Note: the PDK is modified. The flow below ran on IHP SG13G2 with a modified .lib file, in which the cells' delays, pin capacitances and power were randomly rescaled. The results are therefore not those of the original IHP SG13G2. The other PDK files (.lef, .gds, wire RC) are unchanged.

--- config.mk ---
export PLATFORM = ihp-sg13g2
export DESIGN_NAME = plru_way_controller_flat
export DESIGN_NICKNAME = d
export VERILOG_FILES = /design/src/rtl/cache_pkg.sv /design/src/rtl/plru_way_controller_if.sv /design/src/rtl/plru_tree_logic.sv /design/src/rtl/plru_way_controller.sv /design/src/flat_wrapper.sv
export SDC_FILE = /design/constraint.sdc
export NUM_CORES = 1
export LEC_CHECK = 0
export BUFFER_PORTS_ARGS = -buffer_cell sg13g2_buf_2
export CELL_PAD_IN_SITES_DETAIL_PLACEMENT = 2
export CELL_PAD_IN_SITES_GLOBAL_PLACEMENT = 2
export CORE_MARGIN = 25
export CORE_UTILIZATION = 29
export CTS_CLUSTER_DIAMETER = 40
export DETAILED_ROUTE_END_ITERATION = 10
export LIB_FILES = /design/modified/sg13g2_stdcell_typ_1p20V_25C.lib
export PLACE_DENSITY = 0.62
export SYNTH_ARGS = -nofsm -noshare
export SYNTH_HDL_FRONTEND = slang
export SYNTH_HIERARCHICAL = 1
export SYNTH_SLANG_ARGS = --single-unit
--- constraint.sdc ---
create_clock -name clk_in -period 2.4 [get_ports clk_in]
set_clock_uncertainty 0.05 [all_clocks]
set_input_delay 0.72 -clock clk_in [delete_from_list [all_inputs] [get_ports clk_in]]
set_output_delay 0.72 -clock clk_in [all_outputs]
set_load 0.01 [all_outputs]
--- src/rtl/cache_pkg.sv ---
// Shared cache-replacement constants and types used by the PLRU way controller
// and its tree logic (I- and D-cache configurations).
package cache_pkg;

  localparam int DEFAULT_NUMBER_WAYS = 8;
  localparam int DEFAULT_NUMBER_SETS = 16;
  localparam int DEFAULT_TREE_NODES  = DEFAULT_NUMBER_WAYS - 1;

  typedef enum logic {
    IDLE  = 1'b0,
    FLUSH = 1'b1
  } plru_state_e;

  // A binary tree over N leaves has N-1 internal nodes.
  function automatic int tree_nodes(input int ways);
    return ways - 1;
  endfunction

endpackage

--- src/rtl/plru_way_controller_if.sv ---
// Lookup/result bus between tag compare (master) and the PLRU way controller (slave).
interface plru_way_controller_if
  import cache_pkg::*;
#(
  parameter int NUMBER_WAYS = DEFAULT_NUMBER_WAYS,
  parameter int NUMBER_SETS = DEFAULT_NUMBER_SETS
) ();

  localparam int SET_PTR_WIDTH = $clog2(NUMBER_SETS);

  logic                     access_valid_in;
  logic                     access_ready_out;
  logic [SET_PTR_WIDTH-1:0] access_set_in;
  logic                     access_hit_in;
  logic [NUMBER_WAYS-1:0]   access_hit_way_in;
  logic [NUMBER_WAYS-1:0]   valid_ways_in;
  logic                     flush_in;
  logic                     result_valid_out;
  logic [NUMBER_WAYS-1:0]   result_way_out;
  logic                     result_is_victim_out;
  logic                     error_out;

  modport master (
    output access_valid_in, access_set_in, access_hit_in, access_hit_way_in,
           valid_ways_in, flush_in,
    input  access_ready_out, result_valid_out, result_way_out,
           result_is_victim_out, error_out
  );

  modport slave (
    input  access_valid_in, access_set_in, access_hit_in, access_hit_way_in,
           valid_ways_in, flush_in,
    output access_ready_out, result_valid_out, result_way_out,
           result_is_victim_out, error_out
  );

endinterface

--- src/rtl/plru_tree_logic.sv ---
// Combinational tree-PLRU logic for one set: victim lookup by tree walk and
// next tree state after an access to a given one-hot way.
module plru_tree_logic
  import cache_pkg::*;
#(
  parameter int NUMBER_WAYS = DEFAULT_NUMBER_WAYS
) (
  input  logic [NUMBER_WAYS-2:0] tree_bits_i,
  input  logic [NUMBER_WAYS-1:0] access_way_i,
  output logic [NUMBER_WAYS-1:0] victim_way_o,
  output logic [NUMBER_WAYS-2:0] tree_next_o
);

  localparam int LEVELS = $clog2(NUMBER_WAYS);

  genvar gi, gj;

  // Exactly one leaf has a path whose directions agree with every node bit on it.
  for (gi = 0; gi < NUMBER_WAYS; gi++) begin : gen_victim
    logic [LEVELS-1:0] path_match;
    for (gj = 0; gj < LEVELS; gj++) begin : gen_level
      localparam int NODE = (1 << gj) - 1 + (gi >> (LEVELS - gj));
      localparam bit DIR  = 1'((gi >> (LEVELS - 1 - gj)) & 1);
      assign path_match[gj] = (tree_bits_i[NODE] == DIR);
    end
    assign victim_way_o[gi] = &path_match;
  end

  // Each node points away from whichever half of its subtree was just accessed.
  for (gi = 0; gi < LEVELS; gi++) begin : gen_node_level
    for (gj = 0; gj < (1 << gi); gj++) begin : gen_node
      localparam int NODE = (1 << gi) - 1 + gj;
      localparam int HALF = NUMBER_WAYS >> (gi + 1);
      localparam int LO   = gj * 2 * HALF;
      logic in_left;
      logic in_right;
      assign in_left  = |access_way_i[LO +: HALF];
      assign in_right = |access_way_i[LO + HALF +: HALF];
      assign tree_next_o[NODE] = in_left  ? 1'b1 :
                                 in_right ? 1'b0 : tree_bits_i[NODE];
    end
  end

endmodule

--- src/rtl/plru_way_controller.sv ---
// Per-set tree pseudo-LRU way controller: one-hot way select (hit way or victim)
// one cycle after each accepted lookup, plus a set-by-set flush sweep.
module plru_way_controller
  import cache_pkg::*;
#(
  parameter int NUMBER_WAYS = DEFAULT_NUMBER_WAYS,
  parameter int NUMBER_SETS = DEFAULT_NUMBER_SETS
) (
  input logic                  clk_in,
  input logic                  reset_in,
  plru_way_controller_if.slave bus_if
);

  localparam int SET_PTR_WIDTH = $clog2(NUMBER_SETS);
  localparam int TREE_NODES    = tree_nodes(NUMBER_WAYS);
  localparam logic [SET_PTR_WIDTH-1:0] LAST_SET = SET_PTR_WIDTH'(NUMBER_SETS - 1);

  plru_state_e              state_q, state_d;
  logic [SET_PTR_WIDTH-1:0] sweep_q, sweep_d;
  logic [TREE_NODES-1:0]    tree_q [NUMBER_SETS];

  logic                     ready;
  logic                     accept;
  logic                     hit_onehot;
  logic                     hit_error;
  logic                     tree_write;
  logic [TREE_NODES-1:0]    tree_cur;
  logic [TREE_NODES-1:0]    tree_next;
  logic [NUMBER_WAYS-1:0]   hit_way;
  logic [NUMBER_WAYS-1:0]   valid_ways;
  logic [NUMBER_WAYS-1:0]   tree_victim;
  logic [NUMBER_WAYS-1:0]   free_way;
  logic [NUMBER_WAYS-1:0]   access_way;
  logic [NUMBER_WAYS-1:0]   result_way_d;

  logic                     result_valid_q;
  logic [NUMBER_WAYS-1:0]   result_way_q;
  logic                     result_is_victim_q;
  logic                     error_q;

  assign ready      = (state_q == IDLE);
  assign accept     = bus_if.access_valid_in && ready;
  assign hit_way    = bus_if.access_hit_way_in;
  assign valid_ways = bus_if.valid_ways_in;

  assign hit_onehot = (hit_way != '0) &&
                      ((hit_way & (hit_way - NUMBER_WAYS'(1))) == '0);
  assign hit_error  = bus_if.access_hit_in && !hit_onehot;

  // Lowest clear bit of the valid mask: ~v & (v + 1).
  assign free_way   = ~valid_ways & (valid_ways + NUMBER_WAYS'(1));

  // Combinational read so a same-set lookup next cycle sees this cycle's write.
  assign tree_cur   = tree_q[bus_if.access_set_in];

  plru_tree_logic #(
    .NUMBER_WAYS (NUMBER_WAYS)
  ) u_tree_logic (
    .tree_bits_i  (tree_cur),
    .access_way_i (access_way),
    .victim_way_o (tree_victim),
    .tree_next_o  (tree_next)
  );

  always_comb begin
    access_way = '0;
    if (bus_if.access_hit_in) begin
      access_way = hit_way;
    end else if (&valid_ways) begin
      access_way = tree_victim;
    end else begin
      access_way = free_way;
    end
  end

  assign result_way_d = hit_error ? '0 : access_way;
  assign tree_write   = accept && !hit_error;

  always_comb begin
    state_d = state_q;
    sweep_d = sweep_q;
    case (state_q)
      IDLE: begin
        if (bus_if.flush_in) begin
          state_d = FLUSH;
          sweep_d = '0;
        end
      end
      FLUSH: begin
        sweep_d = sweep_q + SET_PTR_WIDTH'(1);
        if (sweep_q == LAST_SET) begin
          state_d = IDLE;
        end
      end
      default: state_d = IDLE;
    endcase
  end

  always_ff @(posedge clk_in) begin
    if (reset_in) begin
      state_q            <= IDLE;
      sweep_q            <= '0;
      result_valid_q     <= 1'b0;
      result_way_q       <= '0;
      result_is_victim_q <= 1'b0;
      error_q            <= 1'b0;
      for (int s = 0; s < NUMBER_SETS; s++) begin
        tree_q[s] <= '0;
      end
    end else begin
      state_q        <= state_d;
      sweep_q        <= sweep_d;
      result_valid_q <= accept;
      error_q        <= accept && hit_error;
      if (accept) begin
        result_way_q       <= result_way_d;
        result_is_victim_q <= !bus_if.access_hit_in;
      end
      if (state_q == FLUSH) begin
        tree_q[sweep_q] <= '0;
      end else if (tree_write) begin
        tree_q[bus_if.access_set_in] <= tree_next;
      end
    end
  end

  assign bus_if.access_ready_out     = ready;
  assign bus_if.result_valid_out     = result_valid_q;
  assign bus_if.result_way_out       = result_way_q;
  assign bus_if.result_is_victim_out = result_is_victim_q;
  assign bus_if.error_out            = error_q;

endmodule

--- src/flat_wrapper.sv ---
// flat-port wrapper written by rule: the top's interface ports become plain ports
module plru_way_controller_flat import cache_pkg::*;
#(
  parameter int NUMBER_WAYS = DEFAULT_NUMBER_WAYS,
  parameter int NUMBER_SETS = DEFAULT_NUMBER_SETS
)
  (clk_in, reset_in, bus_if_access_valid_in, bus_if_access_set_in, bus_if_access_hit_in, bus_if_access_hit_way_in, bus_if_valid_ways_in, bus_if_flush_in, bus_if_access_ready_out, bus_if_result_valid_out, bus_if_result_way_out, bus_if_result_is_victim_out, bus_if_error_out);
  plru_way_controller_if #(.NUMBER_WAYS(NUMBER_WAYS), .NUMBER_SETS(NUMBER_SETS)) bus_if_i ();
  input logic clk_in;
  input logic reset_in;
  input wire logic [$bits(bus_if_i.access_valid_in)-1:0] bus_if_access_valid_in;
  input wire logic [$bits(bus_if_i.access_set_in)-1:0] bus_if_access_set_in;
  input wire logic [$bits(bus_if_i.access_hit_in)-1:0] bus_if_access_hit_in;
  input wire logic [$bits(bus_if_i.access_hit_way_in)-1:0] bus_if_access_hit_way_in;
  input wire logic [$bits(bus_if_i.valid_ways_in)-1:0] bus_if_valid_ways_in;
  input wire logic [$bits(bus_if_i.flush_in)-1:0] bus_if_flush_in;
  output wire logic [$bits(bus_if_i.access_ready_out)-1:0] bus_if_access_ready_out;
  output wire logic [$bits(bus_if_i.result_valid_out)-1:0] bus_if_result_valid_out;
  output wire logic [$bits(bus_if_i.result_way_out)-1:0] bus_if_result_way_out;
  output wire logic [$bits(bus_if_i.result_is_victim_out)-1:0] bus_if_result_is_victim_out;
  output wire logic [$bits(bus_if_i.error_out)-1:0] bus_if_error_out;
  assign bus_if_i.access_valid_in = bus_if_access_valid_in;
  assign bus_if_i.access_set_in = bus_if_access_set_in;
  assign bus_if_i.access_hit_in = bus_if_access_hit_in;
  assign bus_if_i.access_hit_way_in = bus_if_access_hit_way_in;
  assign bus_if_i.valid_ways_in = bus_if_valid_ways_in;
  assign bus_if_i.flush_in = bus_if_flush_in;
  assign bus_if_access_ready_out = bus_if_i.access_ready_out;
  assign bus_if_result_valid_out = bus_if_i.result_valid_out;
  assign bus_if_result_way_out = bus_if_i.result_way_out;
  assign bus_if_result_is_victim_out = bus_if_i.result_is_victim_out;
  assign bus_if_error_out = bus_if_i.error_out;
  plru_way_controller #(.NUMBER_WAYS(NUMBER_WAYS), .NUMBER_SETS(NUMBER_SETS)) u_core (.clk_in(clk_in), .reset_in(reset_in), .bus_if(bus_if_i));
endmodule
--- ihp-sg13g2_excerpts/config.mk ---
# Some lines of ihp-sg13g2/config.mk
# A value set with ?= is a default, which the design's own settings replace.
export DONT_USE_CELLS += \
sg13g2_lgcp_1 \
sg13g2_sighold \
sg13g2_slgcp_1 \
sg13g2_dfrbp_2
export IO_PLACER_V ?= Metal2
export IO_PLACER_H ?= Metal3
export CORE_MARGIN ?= 17.5
export PLACE_DENSITY ?= 0.65
export MIN_ROUTING_LAYER    ?= Metal2
export MAX_ROUTING_LAYER    ?= Metal5
--- ihp-sg13g2_excerpts/tech.lef ---
# Some lines of ihp-sg13g2/lef/sg13g2_tech.lef
LAYER Metal2
  TYPE ROUTING ;
  DIRECTION VERTICAL ;
  PITCH 0.48 ;
  WIDTH 0.20 ;
END Metal2
LAYER Metal3
  TYPE ROUTING ;
  DIRECTION HORIZONTAL ;
  PITCH 0.42 ;
  WIDTH 0.20 ;
END Metal3
LAYER Metal4
  TYPE ROUTING ;
  DIRECTION VERTICAL ;
  PITCH 0.48 ;
  WIDTH 0.20 ;
END Metal4
LAYER Metal5
  TYPE ROUTING ;
  DIRECTION HORIZONTAL ;
  PITCH 0.42 ;
  WIDTH 0.20 ;
END Metal5
# Some lines of ihp-sg13g2/lef/sg13g2_stdcell.lef
SITE CoreSite
  CLASS CORE ;
  SIZE 0.48 BY 3.78 ;
END CoreSite
--- ihp-sg13g2_excerpts/setRC.tcl ---
# Some lines of ihp-sg13g2/setRC.tcl
# Resistance in kohm and capacitance in pF, per um of wire. Final timing uses extracted values instead.
set_layer_rc -layer Metal2 -resistance 2.53519E-03 -capacitance 1.69121E-04
set_layer_rc -layer Metal3 -resistance 1.54329E-03 -capacitance 1.82832E-04
set_layer_rc -layer Metal4 -resistance 6.31424E-04 -capacitance 1.66454E-04
set_layer_rc -layer Metal5 -resistance 6.84051E-04 -capacitance 8.57431E-05
set_wire_rc -signal -resistance 2.07259E-03 -capacitance 1.73072E-04
set_wire_rc -clock -resistance 2.48603E-03 -capacitance 1.44812E-04
--- ihp-sg13g2_excerpts/modified/cells.lib ---
/* Modified .lib (not the original IHP SG13G2 values) */
/* An excerpt, not the whole library; the values are the modified ones that the flow read. It holds,
   for a selection of cell families, the type with the most instances after synthesis (run 1). Some
   cells of the worst setup path after synthesis (run 1) are included. Some of that path's arcs have
   their delay table, with only the index points near the path's slews and loads. Of an arc's
   conditions, only those that set its delay on the path are kept. The other tables are samples, cut
   to their first index points. Everything else is left out. */
/* /design/modified/sg13g2_stdcell_typ_1p20V_25C.lib (modified) */
library (sg13g2_stdcell_typ_1p20V_25C) {
  delay_model : table_lookup;
  capacitive_load_unit (1,pf);
  leakage_power_unit : "1pW";
  time_unit : "1ns";
  voltage_unit : "1V";
  input_threshold_pct_fall : 50;
  input_threshold_pct_rise : 50;
  nom_voltage : 1.2;
  output_threshold_pct_fall : 50;
  output_threshold_pct_rise : 50;
  slew_lower_threshold_pct_fall : 20;
  slew_lower_threshold_pct_rise : 20;
  slew_upper_threshold_pct_fall : 80;
  slew_upper_threshold_pct_rise : 80;
  power_lut_template (POWER_7x7ds1) {
    variable_1 : input_transition_time;
    variable_2 : total_output_net_capacitance;
  }
  lu_table_template (TIMING_DELAY_7x7ds1) {
    variable_1 : input_net_transition;
    variable_2 : total_output_net_capacitance;
  }
  power_lut_template (passive_POWER_7x1ds1) {
    variable_1 : input_transition_time;
  }
  cell (sg13g2_a21o_1) {
    area : 12.7008;
    pin (X) {
      direction : "output";
      function : "((A1*A2)+B1)";
      timing () {
        related_pin : "A2";
        timing_sense : positive_unate;
        timing_type : combinational;
        when : "!B1";
        cell_fall (TIMING_DELAY_7x7ds1) {
          index_1 ("0.0186, 0.0966");
          index_2 ("0.001, 0.0234, 0.039");
          values ( \
            "0.0774258, 0.127075, 0.154934", \
            "0.101489, 0.151645, 0.179456" \
          );
        }
      }
    }
    pin (A1) {
      direction : "input";
      capacitance : 0.00296216;
    }
    pin (A2) {
      direction : "input";
      capacitance : 0.00306;
    }
    pin (B1) {
      direction : "input";
      capacitance : 0.00286848;
    }
  }
  cell (sg13g2_a21oi_1) {
    area : 9.072;
    cell_leakage_power : 65.2519;
    pin (Y) {
      direction : "output";
      function : "!((A1*A2)+B1)";
    }
    pin (A1) {
      direction : "input";
      capacitance : 0.00328517;
    }
    pin (A2) {
      direction : "input";
      capacitance : 0.00332394;
    }
    pin (B1) {
      direction : "input";
      capacitance : 0.00313734;
    }
  }
  cell (sg13g2_and3_1) {
    area : 12.7008;
    cell_leakage_power : 134.929;
    pin (X) {
      direction : "output";
      function : "(A*B*C)";
      timing () {
        related_pin : "C";
        timing_sense : positive_unate;
        timing_type : combinational;
        cell_rise (TIMING_DELAY_7x7ds1) {
          index_1 ("0.0186, 0.0966, 0.174");
          index_2 ("0.001, 0.0234");
          values ( \
            "0.0648686, 0.112344", \
            "0.08316, 0.131047", \
            "0.0962508, 0.145056" \
          );
        }
      }
    }
    pin (A) {
      direction : "input";
      capacitance : 0.00223143;
    }
    pin (B) {
      direction : "input";
      capacitance : 0.00221268;
    }
    pin (C) {
      direction : "input";
      capacitance : 0.00221978;
    }
  }
  cell (sg13g2_buf_1) {
    area : 7.2576;
    cell_leakage_power : 70.6029;
    pin (X) {
      direction : "output";
      function : "A";
      timing () {
        related_pin : "A";
        timing_sense : positive_unate;
        timing_type : combinational;
        cell_rise (TIMING_DELAY_7x7ds1) {
          index_1 ("0.0186, 0.0966, 0.174, 0.3294");
          index_2 ("0.001, 0.0234, 0.039, 0.0648, 0.108, 0.18");
          values ( \
            "0.0288265, 0.0668827, 0.0921568, 0.133875, 0.203562, 0.319706", \
            "0.0481251, 0.0865522, 0.111867, 0.15352, 0.223314, 0.339402", \
            "0.060197, 0.0990518, 0.124319, 0.166042, 0.235742, 0.352006", \
            "0.0770866, 0.117568, 0.142788, 0.184322, 0.253941, 0.370092" \
          );
        }
      }
    }
    pin (A) {
      direction : "input";
      capacitance : 0.00181071;
    }
  }
  cell (sg13g2_dfrbpq_1) {
    area : 48.9888;
    cell_leakage_power : 260.363;
    pin (Q) {
      direction : "output";
      function : "IQ";
      timing () {
        related_pin : "CLK";
        timing_sense : non_unate;
        timing_type : rising_edge;
        cell_rise (TIMING_DELAY_7x7ds1) {
          index_1 ("0.0186, 0.0966, 0.174");
          index_2 ("0.001, 0.0234");
          values ( \
            "0.101603, 0.144011", \
            "0.126024, 0.168806", \
            "0.142709, 0.185413" \
          );
        }
      }
    }
    pin (CLK) {
      direction : "input";
      capacitance : 0.00321283;
      internal_power () {
        rise_power (passive_POWER_7x1ds1) {
          index_1 ("0.0186, 0.0966");
          values ( \
            "0.0112677, 0.0108737" \
          );
        }
      }
    }
    pin (D) {
      direction : "input";
      capacitance : 0.00164676;
    }
    pin (RESET_B) {
      direction : "input";
      capacitance : 0.00590053;
    }
    ff (IQ,IQN) {
      clear : "RESET_B'";
      clocked_on : "CLK";
      next_state : "D";
    }
  }
  cell (sg13g2_inv_1) {
    area : 5.4432;
    cell_leakage_power : 44.1022;
    pin (Y) {
      direction : "output";
      function : "!(A)";
      timing () {
        related_pin : "A";
        timing_sense : negative_unate;
        timing_type : combinational;
        cell_fall (TIMING_DELAY_7x7ds1) {
          index_1 ("0.0186, 0.0966, 0.174");
          index_2 ("0.001, 0.0234");
          values ( \
            "0.0117314, 0.0425674", \
            "0.0234137, 0.0695315", \
            "0.02974, 0.089618" \
          );
        }
      }
    }
    pin (A) {
      direction : "input";
      capacitance : 0.00338359;
    }
  }
  cell (sg13g2_mux2_1) {
    area : 18.144;
    cell_leakage_power : 135.486;
    pin (X) {
      direction : "output";
      function : "(!S*A0)+(S*A1)";
      timing () {
        related_pin : "A0";
        timing_sense : positive_unate;
        timing_type : combinational;
        cell_fall (TIMING_DELAY_7x7ds1) {
          index_1 ("0.0186, 0.0966");
          index_2 ("0.001, 0.0234");
          values ( \
            "0.0621987, 0.109834", \
            "0.0824211, 0.130755" \
          );
        }
      }
      internal_power () {
        related_pin : "S";
        rise_power (POWER_7x7ds1) {
          index_1 ("0.0186, 0.0966");
          index_2 ("0.001, 0.0234, 0.039");
          values ( \
            "0.00825986, 0.00860621, 0.00863123", \
            "0.00817674, 0.00850552, 0.00855867" \
          );
        }
      }
    }
    pin (A0) {
      direction : "input";
      capacitance : 0.00291958;
    }
    pin (A1) {
      direction : "input";
      capacitance : 0.00302884;
    }
    pin (S) {
      direction : "input";
      capacitance : 0.00530283;
    }
  }
  cell (sg13g2_nand2_1) {
    area : 7.2576;
    cell_leakage_power : 38.9979;
    pin (Y) {
      direction : "output";
      function : "!(A*B)";
    }
    pin (A) {
      direction : "input";
      capacitance : 0.00282821;
    }
    pin (B) {
      direction : "input";
      capacitance : 0.00291856;
    }
  }
  cell (sg13g2_nand4_1) {
    area : 10.8864;
    pin (Y) {
      direction : "output";
      function : "!(A*B*C*D)";
      timing () {
        related_pin : "C";
        timing_sense : negative_unate;
        timing_type : combinational;
        cell_fall (TIMING_DELAY_7x7ds1) {
          index_1 ("0.0186, 0.0966");
          index_2 ("0.001, 0.0234, 0.039");
          values ( \
            "0.0823573, 0.267399, 0.394806", \
            "0.109034, 0.298586, 0.426427" \
          );
        }
      }
    }
    pin (A) {
      direction : "input";
      capacitance : 0.00281361;
    }
    pin (B) {
      direction : "input";
      capacitance : 0.00295013;
    }
    pin (C) {
      direction : "input";
      capacitance : 0.00296849;
    }
    pin (D) {
      direction : "input";
      capacitance : 0.00293935;
    }
  }
  cell (sg13g2_nor2b_1) {
    area : 9.072;
    cell_leakage_power : 115.93;
    pin (Y) {
      direction : "output";
      function : "!(A+!B_N)";
      timing () {
        related_pin : "A";
        timing_sense : negative_unate;
        timing_type : combinational;
        cell_rise (TIMING_DELAY_7x7ds1) {
          index_1 ("0.0186, 0.0966");
          index_2 ("0.001, 0.0234, 0.039");
          values ( \
            "0.0317898, 0.151279, 0.23243", \
            "0.0524287, 0.183024, 0.264279" \
          );
        }
      }
      internal_power () {
        related_pin : "B_N";
        rise_power (POWER_7x7ds1) {
          index_1 ("0.0186, 0.0966, 0.174");
          index_2 ("0.001, 0.0234");
          values ( \
            "0.00344901, 0.00358123", \
            "0.00337026, 0.00353949", \
            "0.0033439, 0.00349934" \
          );
        }
      }
    }
    pin (A) {
      direction : "input";
      capacitance : 0.00295271;
    }
    pin (B_N) {
      direction : "input";
      capacitance : 0.00228859;
    }
  }
  cell (sg13g2_o21ai_1) {
    area : 9.072;
    cell_leakage_power : 83.5824;
    pin (Y) {
      direction : "output";
      function : "!((A1+A2)*B1)";
      timing () {
        related_pin : "A1";
        timing_sense : negative_unate;
        timing_type : combinational;
        cell_rise (TIMING_DELAY_7x7ds1) {
          index_1 ("0.0186, 0.0966, 0.174");
          index_2 ("0.001, 0.0234");
          values ( \
            "0.0367628, 0.122995", \
            "0.0524416, 0.140818", \
            "0.0626362, 0.156071" \
          );
        }
      }
    }
    pin (A1) {
      direction : "input";
      capacitance : 0.00289953;
    }
    pin (A2) {
      direction : "input";
      capacitance : 0.00287292;
    }
    pin (B1) {
      direction : "input";
      capacitance : 0.00276028;
    }
  }
  cell (sg13g2_or2_1) {
    area : 9.072;
    cell_leakage_power : 85.0223;
    pin (X) {
      direction : "output";
      function : "(A+B)";
      timing () {
        related_pin : "A";
        timing_sense : positive_unate;
        timing_type : combinational;
        cell_rise (TIMING_DELAY_7x7ds1) {
          index_1 ("0.0186, 0.0966, 0.174");
          index_2 ("0.001, 0.0234, 0.039");
          values ( \
            "0.0315654, 0.068511, 0.0928334", \
            "0.052377, 0.0896157, 0.113968", \
            "0.0657983, 0.103524, 0.127853" \
          );
        }
      }
    }
    pin (A) {
      direction : "input";
      capacitance : 0.00259219;
    }
    pin (B) {
      direction : "input";
      capacitance : 0.00241198;
    }
  }
  cell (sg13g2_tiehi) {
    area : 7.2576;
    cell_leakage_power : 29.6137;
    pin (L_HI) {
      direction : "output";
      function : "1";
    }
  }
  cell (sg13g2_xnor2_1) {
    area : 14.5152;
    cell_leakage_power : 185.029;
    pin (Y) {
      direction : "output";
      function : "!(A^B)";
      timing () {
        related_pin : "A";
        timing_sense : non_unate;
        timing_type : combinational;
        cell_rise (TIMING_DELAY_7x7ds1) {
          index_1 ("0.0186, 0.0966, 0.174");
          index_2 ("0.001, 0.0234, 0.039");
          values ( \
            "0.0353575, 0.12117, 0.179626", \
            "0.0532596, 0.142079, 0.200771", \
            "0.0643807, 0.160139, 0.219338" \
          );
        }
      }
    }
    pin (A) {
      direction : "input";
      capacitance : 0.00612775;
    }
    pin (B) {
      direction : "input";
      capacitance : 0.00554626;
    }
  }
}
# results with the modified .lib
* The excerpt's cells in the synthesized netlist (run 1) *
cells by type
  library cell      number  total area (µm²)
  dfrbpq_1          128     6270.6
  nor2b_1           117     1061.4
  mux2_1            113     2050.3
  buf_1             33      239.5
  nand2_1           29      210.5
  o21ai_1           17      154.2
  a21oi_1           16      145.2
  inv_1             12      65.3
  and3_1            10      127.0
  a21o_1            7       88.9
  or2_1             4       36.3
  nand4_1           3       32.7
  xnor2_1           1       14.5
  tiehi             1       7.3
  other types (23)  171     2663.3
  all cells         662     13166.8

* Cell delays on the worst setup path before layout (run 1) *
No wires, ideal clock.

launch
  path type = in2reg
  arrival at the input port = 0.7200 ns

arc by arc
  library cell  timing arc  transitions   slew at the input (ns)  load capacitance (pF)  cell delay (ns)  arrival at the output (ns)
  buf_1         A -> X      rise -> rise  0.0000                  0.0132                 0.0450           0.7650
  buf_2         A -> X      rise -> rise  0.0365                  0.0862                 0.1104           0.8754
  buf_1         A -> X      rise -> rise  0.1066                  0.1032                 0.2172           1.0926
  mux4_1        S0 -> X     rise -> fall  0.2470                  0.0029                 0.1818           1.2744
  mux4_1        A3 -> X     fall -> fall  0.0269                  0.0083                 0.1289           1.4033
  inv_1         A -> Y      fall -> rise  0.0364                  0.0082                 0.0280           1.4313
  and3_1        C -> X      rise -> rise  0.0262                  0.0034                 0.0718           1.5032
  inv_1         A -> Y      rise -> fall  0.0216                  0.0028                 0.0147           1.5179
  o21ai_1       A1 -> Y     fall -> rise  0.0096                  0.0031                 0.0429           1.5608
  nand4_1       C -> Y      rise -> fall  0.0399                  0.0028                 0.1045           1.6654
  nand2_1       A -> Y      fall -> rise  0.0752                  0.0121                 0.0805           1.7459
  inv_1         A -> Y      rise -> fall  0.0704                  0.0030                 0.0232           1.7690
  a21o_1        A2 -> X     fall -> fall  0.0153                  0.0022                 0.0792           1.8482
  and3_1        A -> X      fall -> fall  0.0199                  0.0021                 0.0401           1.8883
  buf_2         A -> X      fall -> fall  0.0128                  0.0193                 0.0481           1.9363
  buf_2         A -> X      fall -> fall  0.0244                  0.0294                 0.0591           1.9955
  mux2_1        A0 -> X     fall -> fall  0.0330                  0.0017                 0.0673           2.0628

at the end point
  arrival = 2.0628 ns
  data required time = 2.2734 ns
  slack = 0.2106 ns

# results with the modified .lib
==> impl_metrics.toml, run 1 <==
[pwr]
leakagePower_nw = 955.7
clkPwrFrac_pct = 44.5
p_sw_share_pct = 16.27
power_frac_seq_pct = 51.0
ir_worst_vdd_v = 0.004113
power_frac_comb_pct = 4.6
p_int_mw = 4.890
p_switching_uw = 950.8
powerDensity_mw_per_mm2 = 366.7

[yosys]
synth_most_common_cell = "dfrbpq_1"
synth-xor-area-share_pct = 0.2205
synth_compound_area_share_pct = 4.297
synth_top_area_share_pct = 47.62
synth_cell_types = 37
synth-seq-area-share_pct = 47.62
synth_warnings = 5
synth_area_per_cell_um2 = 19.89
synthMuxAreaShare_pct = 25.70
synth_seq_cells = 128
synth_cells = 662
synth_comb_area_leader = "multiplexers"
ys.flop_type = "dfrbpq_1"
synth.cell_area_mm2 = 0.01317
yosys.area_share.simple_pct = 17.51
synth_top_area_cell = "dfrbpq_1"
synthTopCellsByArea = "dfrbpq_1 48%, mux2_1 16%, mux4_1 10%, nor2b_1 8.1%, buf_2 2.0%"
yosys-top-cells-count = "128 x dfrbpq_1, 117 x nor2b_1, 113 x mux2_1"

[die]
ioPinCount = 37
start_util_pct = 29.78
nWellTaps = 0
die_h_um = 263.1
row_count = 55
core-area_mm2 = 0.04421
die_w_um = 263.1
dieArea_mm2 = 0.06921

[route]
post-route-drc-count = 0
drt-metal2-wl_mm = 16.45
vias = 5217
wl_mm = 29.64
wl_metal4_um = 200
wl_metal3_mm = 12.99
drtIter0Drc = 184
viasPerCell = 5.908
ant_nets = 0
wl_per_cell_um = 33.57
drt_first_pass_iters = 4

[global_routing]
grt_pass1_wl_mm = 45.35
antenna_found_initial = 0
grt_pass1_vias = 6037
grtUsagemetal2_pct = 14.40
gr-max-usage-layer = "Metal2"
use_metal4_pct = 0
grt_overflow = 0
grt_util_metal3_pct = 9.282
grt_max_degree = 17
gr-usage-all-layers_pct = 5.790

[run_status]
violations = "max-fanout violations"
status = "complete, but fails checks"

[sta]
fmax_ghz = 0.4789
hold_violations = 0
relSlewSlack_pct = 80.24
worst_pin_slew_ns = 0.4954
finalSetupViolations = 0
min_period_ns = 2.088
rsz0062_at_grt = "no"
finalWorstSetupSlack_ns = 0.3118
drv_fanout = 1
tns_ns = 0
whs_ns = 0.1564
min_period_over_period_pct = 87.01
final_max_slew_viol_count = 0

[clocking]
cts.reportedPaths.clkPinSlew_ns = 0.01
cts_tree = "built"
postCtsSetupRepairBufs = 0
clock_latency_ns = 0.18
cts_resized = 0
clock-root-buffer = "buf_8"
cts_hold_buf = 0
cts_buffers = 49
clk_path_buf_depth = 3
cts_sinks = 128
htreeDepth = 5

[setup_path]
cp.arrival_ns = 2.14
rr_startpoint = "u_core/tree_q[15][1]"
reg2reg_to = "u_core/tree_q[0][0]"
critPathMaxFanout = 8
r2r_cells = 11
path_class = "input port to flop"
cp-end-kind = "flop"
regToRegSetupSlack_ns = 1.02
start_kind = "input port"
worst_ep_required_time_ns = 2.45

[placement]
post_dp_cell_area_mm2 = 0.01443
globalplace.congestion = 0.4784
pre_cts_ws_ns = 0.09523
io_buffers = 36
hpwl_mm = 22.97

[worst_hold_path]
hold_start = "u_core/bus_if.result_way_out[2]"
min_path_cells = 2
min_to = "u_core/bus_if.result_way_out[2]"
hp-class = "flop to flop"

[layout]
num-nets-final = 910
drive_above_1_share_pct = 12.34
area_growth_pct = 21.00
final_area_mm2 = 0.01593
num-fill-cells = 2905
n_antenna_cell = 0

[job]
drv_cap = 0
-- how the worst max path moves through the flow --
stage / from / end / slack (ns) / depth (start not counted)
global route: bus_if_access_set_in[2] / u_core/tree_q[0][5] / 0.19 / 16
floorplan: bus_if_access_set_in[2] / u_core/tree_q[4][5] / 0.21 / 17
CTS: bus_if_access_set_in[2] / u_core/tree_q[0][5] / 0.30 / 16
global placement: bus_if_access_set_in[2] / u_core/tree_q[4][0] / 0.15 / 14
detailed placement: bus_if_access_set_in[2] / u_core/tree_q[0][5] / 0.1 / 16
finish: bus_if_access_set_in[2] / u_core/tree_q[0][5] / 0.31 / 16
-- critical path, stage by stage --
cell and delay [ns]:
buf_2 0.08, buf_2 0.11, buf_2 0.11, mux4_1 0.17, mux4_1 0.15, inv_1 0.04
and3_1 0.08, inv_1 0.02, o21ai_1 0.06, nand4_1 0.12, nand2_1 0.11, inv_1 0.03
a21o_1 0.08, and3_1 0.08, buf_1 0.10, mux2_1 0.09
-- routing by layer --
| layer | up-vias | part of all wire (%) |
|---|---|---|
| Metal1 | 2759 | - |
| Metal2 | 2424 | 56 |
| Metal3 | 34 | 44 |
| Metal4 | 0 | 0.67 |
| Metal5 | - | 0 |
-- flip-flops by register name, indices dropped and copies added, names as in the netlist --
register,count
u_core/bus_if.result_way_out,8
u_core/bus_if.result_valid_out,1
u_core/bus_if.error_out,1
u_core/tree_q,112
u_core/bus_if.result_is_victim_out,1
u_core/state_q,1
u_core/sweep_q,4
-- power by group through the flow --
stage	logic, mW	clock network, mW	registers [mW]
after floorplan	0.190	0	2.99
after global placement	0.262	0	2.99
after detailed placement	0.266	0	2.99
after CTS	0.267	2.63	2.98
after global routing	0.296	2.73	2.98
final	0.268	2.60	2.98
-- cells in the final DEF, fill, tap and decap left out, types with 16 or more instances in the layout --
master,netlist,routed
mux2_1,113,113
tiehi,1,128
nor2b_1,117,117
buf_8,0,33
nor2_1,35,35
buf_2,29,44
o21ai_1,17,17
buf_1,33,65
dfrbpq_1,128,128
nand2_1,29,29
a21oi_1,16,16
mux4_1,35,35
buf_16,0,16
-- kinds of logic (layout without fill, tap and decap cells) --
group	count (synthesis)	count (layout)
AOI/OAI and AO/OA	54	54
xor gates and xnor gates	2	2
buffers and inverters	77	171
DFF	128	128
muxes	148	148
other	1	128
and+or+nand+nor	252	252
-- through the flow --
stage	util (%)	power, mW	instances
after floorplan	-	3.180	789
after global placement	32.64	3.252	834
after detailed placement	32.64	3.256	834
after CTS	36.04	5.869	883
after global routing	36.04	6.002	883
final	36.04	5.842	883
-- final cells by class --
class | instances | area [µm²] | share of cell area, %
clock buffers | 49 | 1504 | 9.441
inverters | 13 | 72.58 | 0.4555
multi-input cells | 456 | 6285 | 39.45
flip-flops and latches | 128 | 6271 | 39.36
tie cells | 128 | 929.0 | 5.831
repair buffers | 109 | 870.9 | 5.466
Note: power is estimated with default switching activity, not from simulation.
==> inputs of run 2 (changes only) <==
CELL_PAD_IN_SITES_DETAIL_PLACEMENT = not set   (was 2)
CELL_PAD_IN_SITES_GLOBAL_PLACEMENT = not set   (was 2)
PLACE_DENSITY = 0.49   (was 0.62)
# results with the modified .lib
==> impl_metrics.toml, run 2 (synthesis gave the netlist of run 1 again) <==
[placement]
io_buffers = 36
pre_cts_ws_ns = 0.1323
globalplace.congestion = 0.5142
hpwl_mm = 20.03

[layout]
mostFrequentLayoutCells = "128 x dfrbpq_1, 128 x tiehi, 117 x nor2b_1, 113 x mux2_1, 66 x buf_1"
drive_above_1_share_pct = 12.43
n_antenna_cell = 0
num-fill-cells = 2790
area_growth_pct = 21.12
regMostFlops = "u_core/tree_q"
largest_reg_flops = 112
utilization_pct = 36.08
num-nets-final = 912

[sta]
tns_ns = 0
finalWorstSetupSlack_ns = 0.3496
worst_pin_slew_ns = 0.3696
fmax_ghz = 0.4877
final_max_slew_viol_count = 0
min_period_over_period_pct = 85.43
min_period_ns = 2.050
rsz0062_at_grt = "no"
drv_fanout = 1
relSlewSlack_pct = 85.26
hold_violations = 0
finalSetupViolations = 0

[die]
core-area_mm2 = 0.04421
die_w_um = 263.1
die_h_um = 263.1
dieArea_mm2 = 0.06921
ioPinCount = 37
row_count = 55
nWellTaps = 0
start_util_pct = 29.78

[clocking]
postCtsSetupRepairBufs = 0
cts_hold_buf = 0
cts_resized = 0
htreeDepth = 5
cts.reportedPaths.clkPinSlew_ns = 0.01
clk_path_buf_depth = 3
cts_tree = "built"
cts_buffers = 49
clock-root-buffer = "buf_8"
clock_latency_ns = 0.18
cts_sinks = 128

[pwr]
power_frac_seq_pct = 51.0
p_switching_uw = 943.1
leakagePower_nw = 961.3
p_int_mw = 4.890
powerDensity_mw_per_mm2 = 365.8
clkPwrFrac_pct = 44.5
power_frac_comb_pct = 4.5
p_sw_share_pct = 16.16
ir_worst_vdd_v = 0.002925

[setup_path]
worst_ep_required_time_ns = 2.46
path_buf_inv = 4
critPathMaxStageDelay_ns = 0.21
path_common_cell = "buf_2"
regToRegSetupSlack_ns = 1.05
critPathTopFamily = "simple AND/OR/NAND/NOR gates"
start_kind = "input port"
path_cells = "buf_2 > buf_2 > mux4_1 > mux4_1 > inv_1 > nor3_1 > nand2_2 > nand3_1 > or2_1 > o21ai_1 > and3_1 > buf_2 > mux2_1"
path_class = "input port to flop"
critPathMaxFanout = 8
cp.arrival_ns = 2.11
cp-end-kind = "flop"
cp_slowest_cell = "nand3_1"

[route]
drtIter0Drc = 201
vias = 5191
wl_per_cell_um = 30.17
post-route-drc-count = 0
drt_first_pass_iters = 4
ant_nets = 0
viasPerCell = 5.866
wl_mm = 26.70

[global_routing]
grt_overflow = 0
antenna_found_initial = 0
grt_pass1_wl_mm = 39.98
grt_max_degree = 17
gr-usage-all-layers_pct = 5.198
grt_pass1_vias = 5551

[worst_hold_path]
hp-class = "flop to flop"

[run_status]
violations = "max-fanout violations"
status = "complete, but fails checks"

[job]
drv_cap = 0
## run 2: changes by cell type in the layout (fill, tap and decap cells not counted), sizes merged
cell / change
buf: +2
## run 2: worst min-delay path: cells and delay by family (launching register included)
kind	cells	cell delay, ns
compound gates	2	0.06
flops	1	0.11
## run 2: per-layer routing
metal   vias to the layer above  wire, µm  GRT usage [%]
Metal1                     2767         -              -
Metal2                     2376     13210          11.58
Metal3                       48     13220          9.390
Metal4                        0       266              0
Metal5                        -         0              0
## run 2: final cells by class
cell class | instances | area, µm² | share of cell area (%)
multi-input combinational | 456 | 6285 | 39.41
inverter | 13 | 72.58 | 0.4551
timing repair buffer | 111 | 887.2 | 5.563
clock buffer | 49 | 1504 | 9.431
sequential | 128 | 6271 | 39.32
tie | 128 | 929.0 | 5.825
## run 2: final timing paths
kind                      startpoint                    to  depth (start not counted)
min reg2reg        u_core/sweep_q[1]     u_core/sweep_q[1]                          2
max          bus_if_access_set_in[2]   u_core/tree_q[0][1]                         13
min                u_core/sweep_q[1]     u_core/sweep_q[1]                          2
max reg2reg     u_core/tree_q[15][2]  u_core/tree_q[15][5]                         13
## run 2: stage by stage
step,hold slack (ns),power [mW],area [µm²],std cells
detailed placement,0.1454,3.250,14440,836
finish,0.1474,5.834,15950,885
global placement,0.1448,3.253,14440,836
CTS,0.1482,5.865,15950,885
floorplan,0.1393,3.180,14090,789
global route,0.1610,5.997,15950,885
## run 2: power by group through the flow
| stage | clock (mW) | combinational [mW] | sequential [mW] |
|---|---|---|---|
| finish | 2.60 | 0.261 | 2.98 |
| global route | 2.73 | 0.286 | 2.98 |
| CTS | 2.63 | 0.260 | 2.98 |
| detailed placement | 0 | 0.260 | 2.99 |
| global placement | 0 | 0.262 | 2.99 |
| floorplan | 0 | 0.190 | 2.99 |
==> inputs of run 3 (changes only) <==
CORE_ASPECT_RATIO = 0.9   (was not set)
# results with the modified .lib
==> impl_metrics.toml, run 3 (synthesis gave the netlist of run 1 again) <==
[setup_path]
path_class = "input port to flop"
critPathMaxFanout = 8
path_buf_inv = 5
cp.arrival_ns = 2.08
critPathTopFamily = "simple AND/OR/NAND/NOR gates"
worst_ep_required_time_ns = 2.46
path_cells = "buf_2 > buf_2 > buf_1 > mux4_1 > mux4_1 > and3_1 > inv_1 > o21ai_1 > nand4_1 > nand2_1 > or4_1 > o21ai_1 > and3_1 > buf_1 > mux2_1"
critPathMaxStageDelay_ns = 0.18
cp-end-kind = "flop"
start_kind = "input port"
cp_slowest_cell = "mux4_1"

[clocking]
clock_latency_ns = 0.18
cts_tree = "built"
cts_resized = 0
cts_hold_buf = 0
cts_buffers = 49
cts_sinks = 128
clk_path_buf_depth = 3
cts.reportedPaths.clkPinSlew_ns = 0.01
clock-root-buffer = "buf_8"
postCtsSetupRepairBufs = 0
htreeDepth = 5

[layout]
drive_above_1_share_pct = 12.33
mostFrequentLayoutCells = "128 x dfrbpq_1, 128 x tiehi, 117 x nor2b_1, 113 x mux2_1, 66 x buf_1"
area_growth_pct = 21.06
largest_reg_flops = 112
num-nets-final = 911
regMostFlops = "u_core/tree_q"
n_antenna_cell = 0

[die]
nWellTaps = 0
die_h_um = 252.1
start_util_pct = 29.32
die_w_um = 274.6
ioPinCount = 37
dieArea_mm2 = 0.06924
row_count = 53
core-area_mm2 = 0.04491

[global_routing]
gr-usage-all-layers_pct = 5.233
grt_overflow = 0
grt_pass1_wl_mm = 41.23
antenna_found_initial = 0
grt_max_degree = 17
grt_pass1_vias = 5692

[sta]
finalWorstSetupSlack_ns = 0.3750
min_period_ns = 2.025
final_max_slew_viol_count = 0
finalSetupViolations = 0
min_period_over_period_pct = 84.37
relSlewSlack_pct = 84.50
drv_fanout = 1
hold_violations = 0
whs_ns = 0.1482
tns_ns = 0
fmax_ghz = 0.4938
worst_pin_slew_ns = 0.3888
rsz0062_at_grt = "no"

[route]
drt_first_pass_iters = 4
wl_metal3_mm = 14.14
wl_metal4_um = 122
post-route-drc-count = 0
ant_nets = 0
wl_mm = 27.29
vias = 5195
viasPerCell = 5.877
drt-metal2-wl_mm = 13.02
wl_per_cell_um = 30.87
drtIter0Drc = 183

[run_status]
violations = "max-fanout violations"
status = "complete, but fails checks"

[pwr]
ir_worst_vdd_v = 0.004220
powerDensity_mw_per_mm2 = 366.1
leakagePower_nw = 984.6

[placement]
io_buffers = 36
hpwl_mm = 20.31
pre_cts_ws_ns = 0.1831
globalplace.congestion = 0.5086

[job]
drv_cap = 0

[worst_hold_path]
hp-class = "flop to flop"
run 3: changes by cell type in the layout (fill, tap and decap cells not counted), sizes merged:
cell	change
buf	-1
run 3: worst paths after layout:
check | startpoint | to | slack, ns | depth (start not counted)
worst max-delay path | bus_if_access_set_in[2] | u_core/tree_q[5][0] | 0.38 | 15
worst min-delay path | u_core/sweep_q[1] | u_core/sweep_q[1] | 0.15 | 2
worst max register to register | u_core/tree_q[13][1] | u_core/tree_q[12][1] | 1.05 | 12
worst min register to register | u_core/sweep_q[1] | u_core/sweep_q[1] | 0.15 | 2
run 3: layer usage:
metal   track usage (%)  part of all wire (%)  vias up
Metal2            10.99                    48     2407
Metal5                0                     0        -
Metal3            9.981                    52       35
Metal4                0                  0.45        0
Metal1                -                     -     2753
run 3: layout make-up:
type                            instances  area, µm²
Clock buffer                           49       1504
Timing Repair Buffer                  110      878.2
Tie cell                              128      929.0
Fill cell                            2858      28970
Multi-Input combinational cell        456       6285
Sequential cell                       128       6271
Inverter                               13      72.58
run 3: worst reg2reg max path, stage by stage (launching register included):
cell,delay (ns)
dfrbpq_1,0.11
mux4_1,0.16
mux4_1,0.17
inv_1,0.03
nor3_1,0.04
nand2_2,0.04
nand3_1,0.18
buf_1,0.07
or2_1,0.06
o21ai_1,0.04
and3_1,0.16
buf_2,0.10
mux2_1,0.06
run 3: per-stage QoR:
step / area [µm²] / power (mW) / cells / utilization [%]
2_1_floorplan: 14090 / 3.180 / 789 / -
3_3_place_gp: 14440 / 3.253 / 835 / 32.14
3_5_place_dp: 14440 / 3.251 / 835 / 32.14
4_1_cts: 15940 / 5.865 / 884 / 35.49
5_1_grt: 15940 / 5.988 / 884 / 35.49
6_report: 15940 / 5.836 / 884 / 35.49
run 3: power by group:
| group | switching (mW) | internal [mW] |
|---|---|---|
| registers | 0.00369 | 2.97 |
| clock network | 0.785 | 1.81 |
| logic | 0.155 | 0.107 |
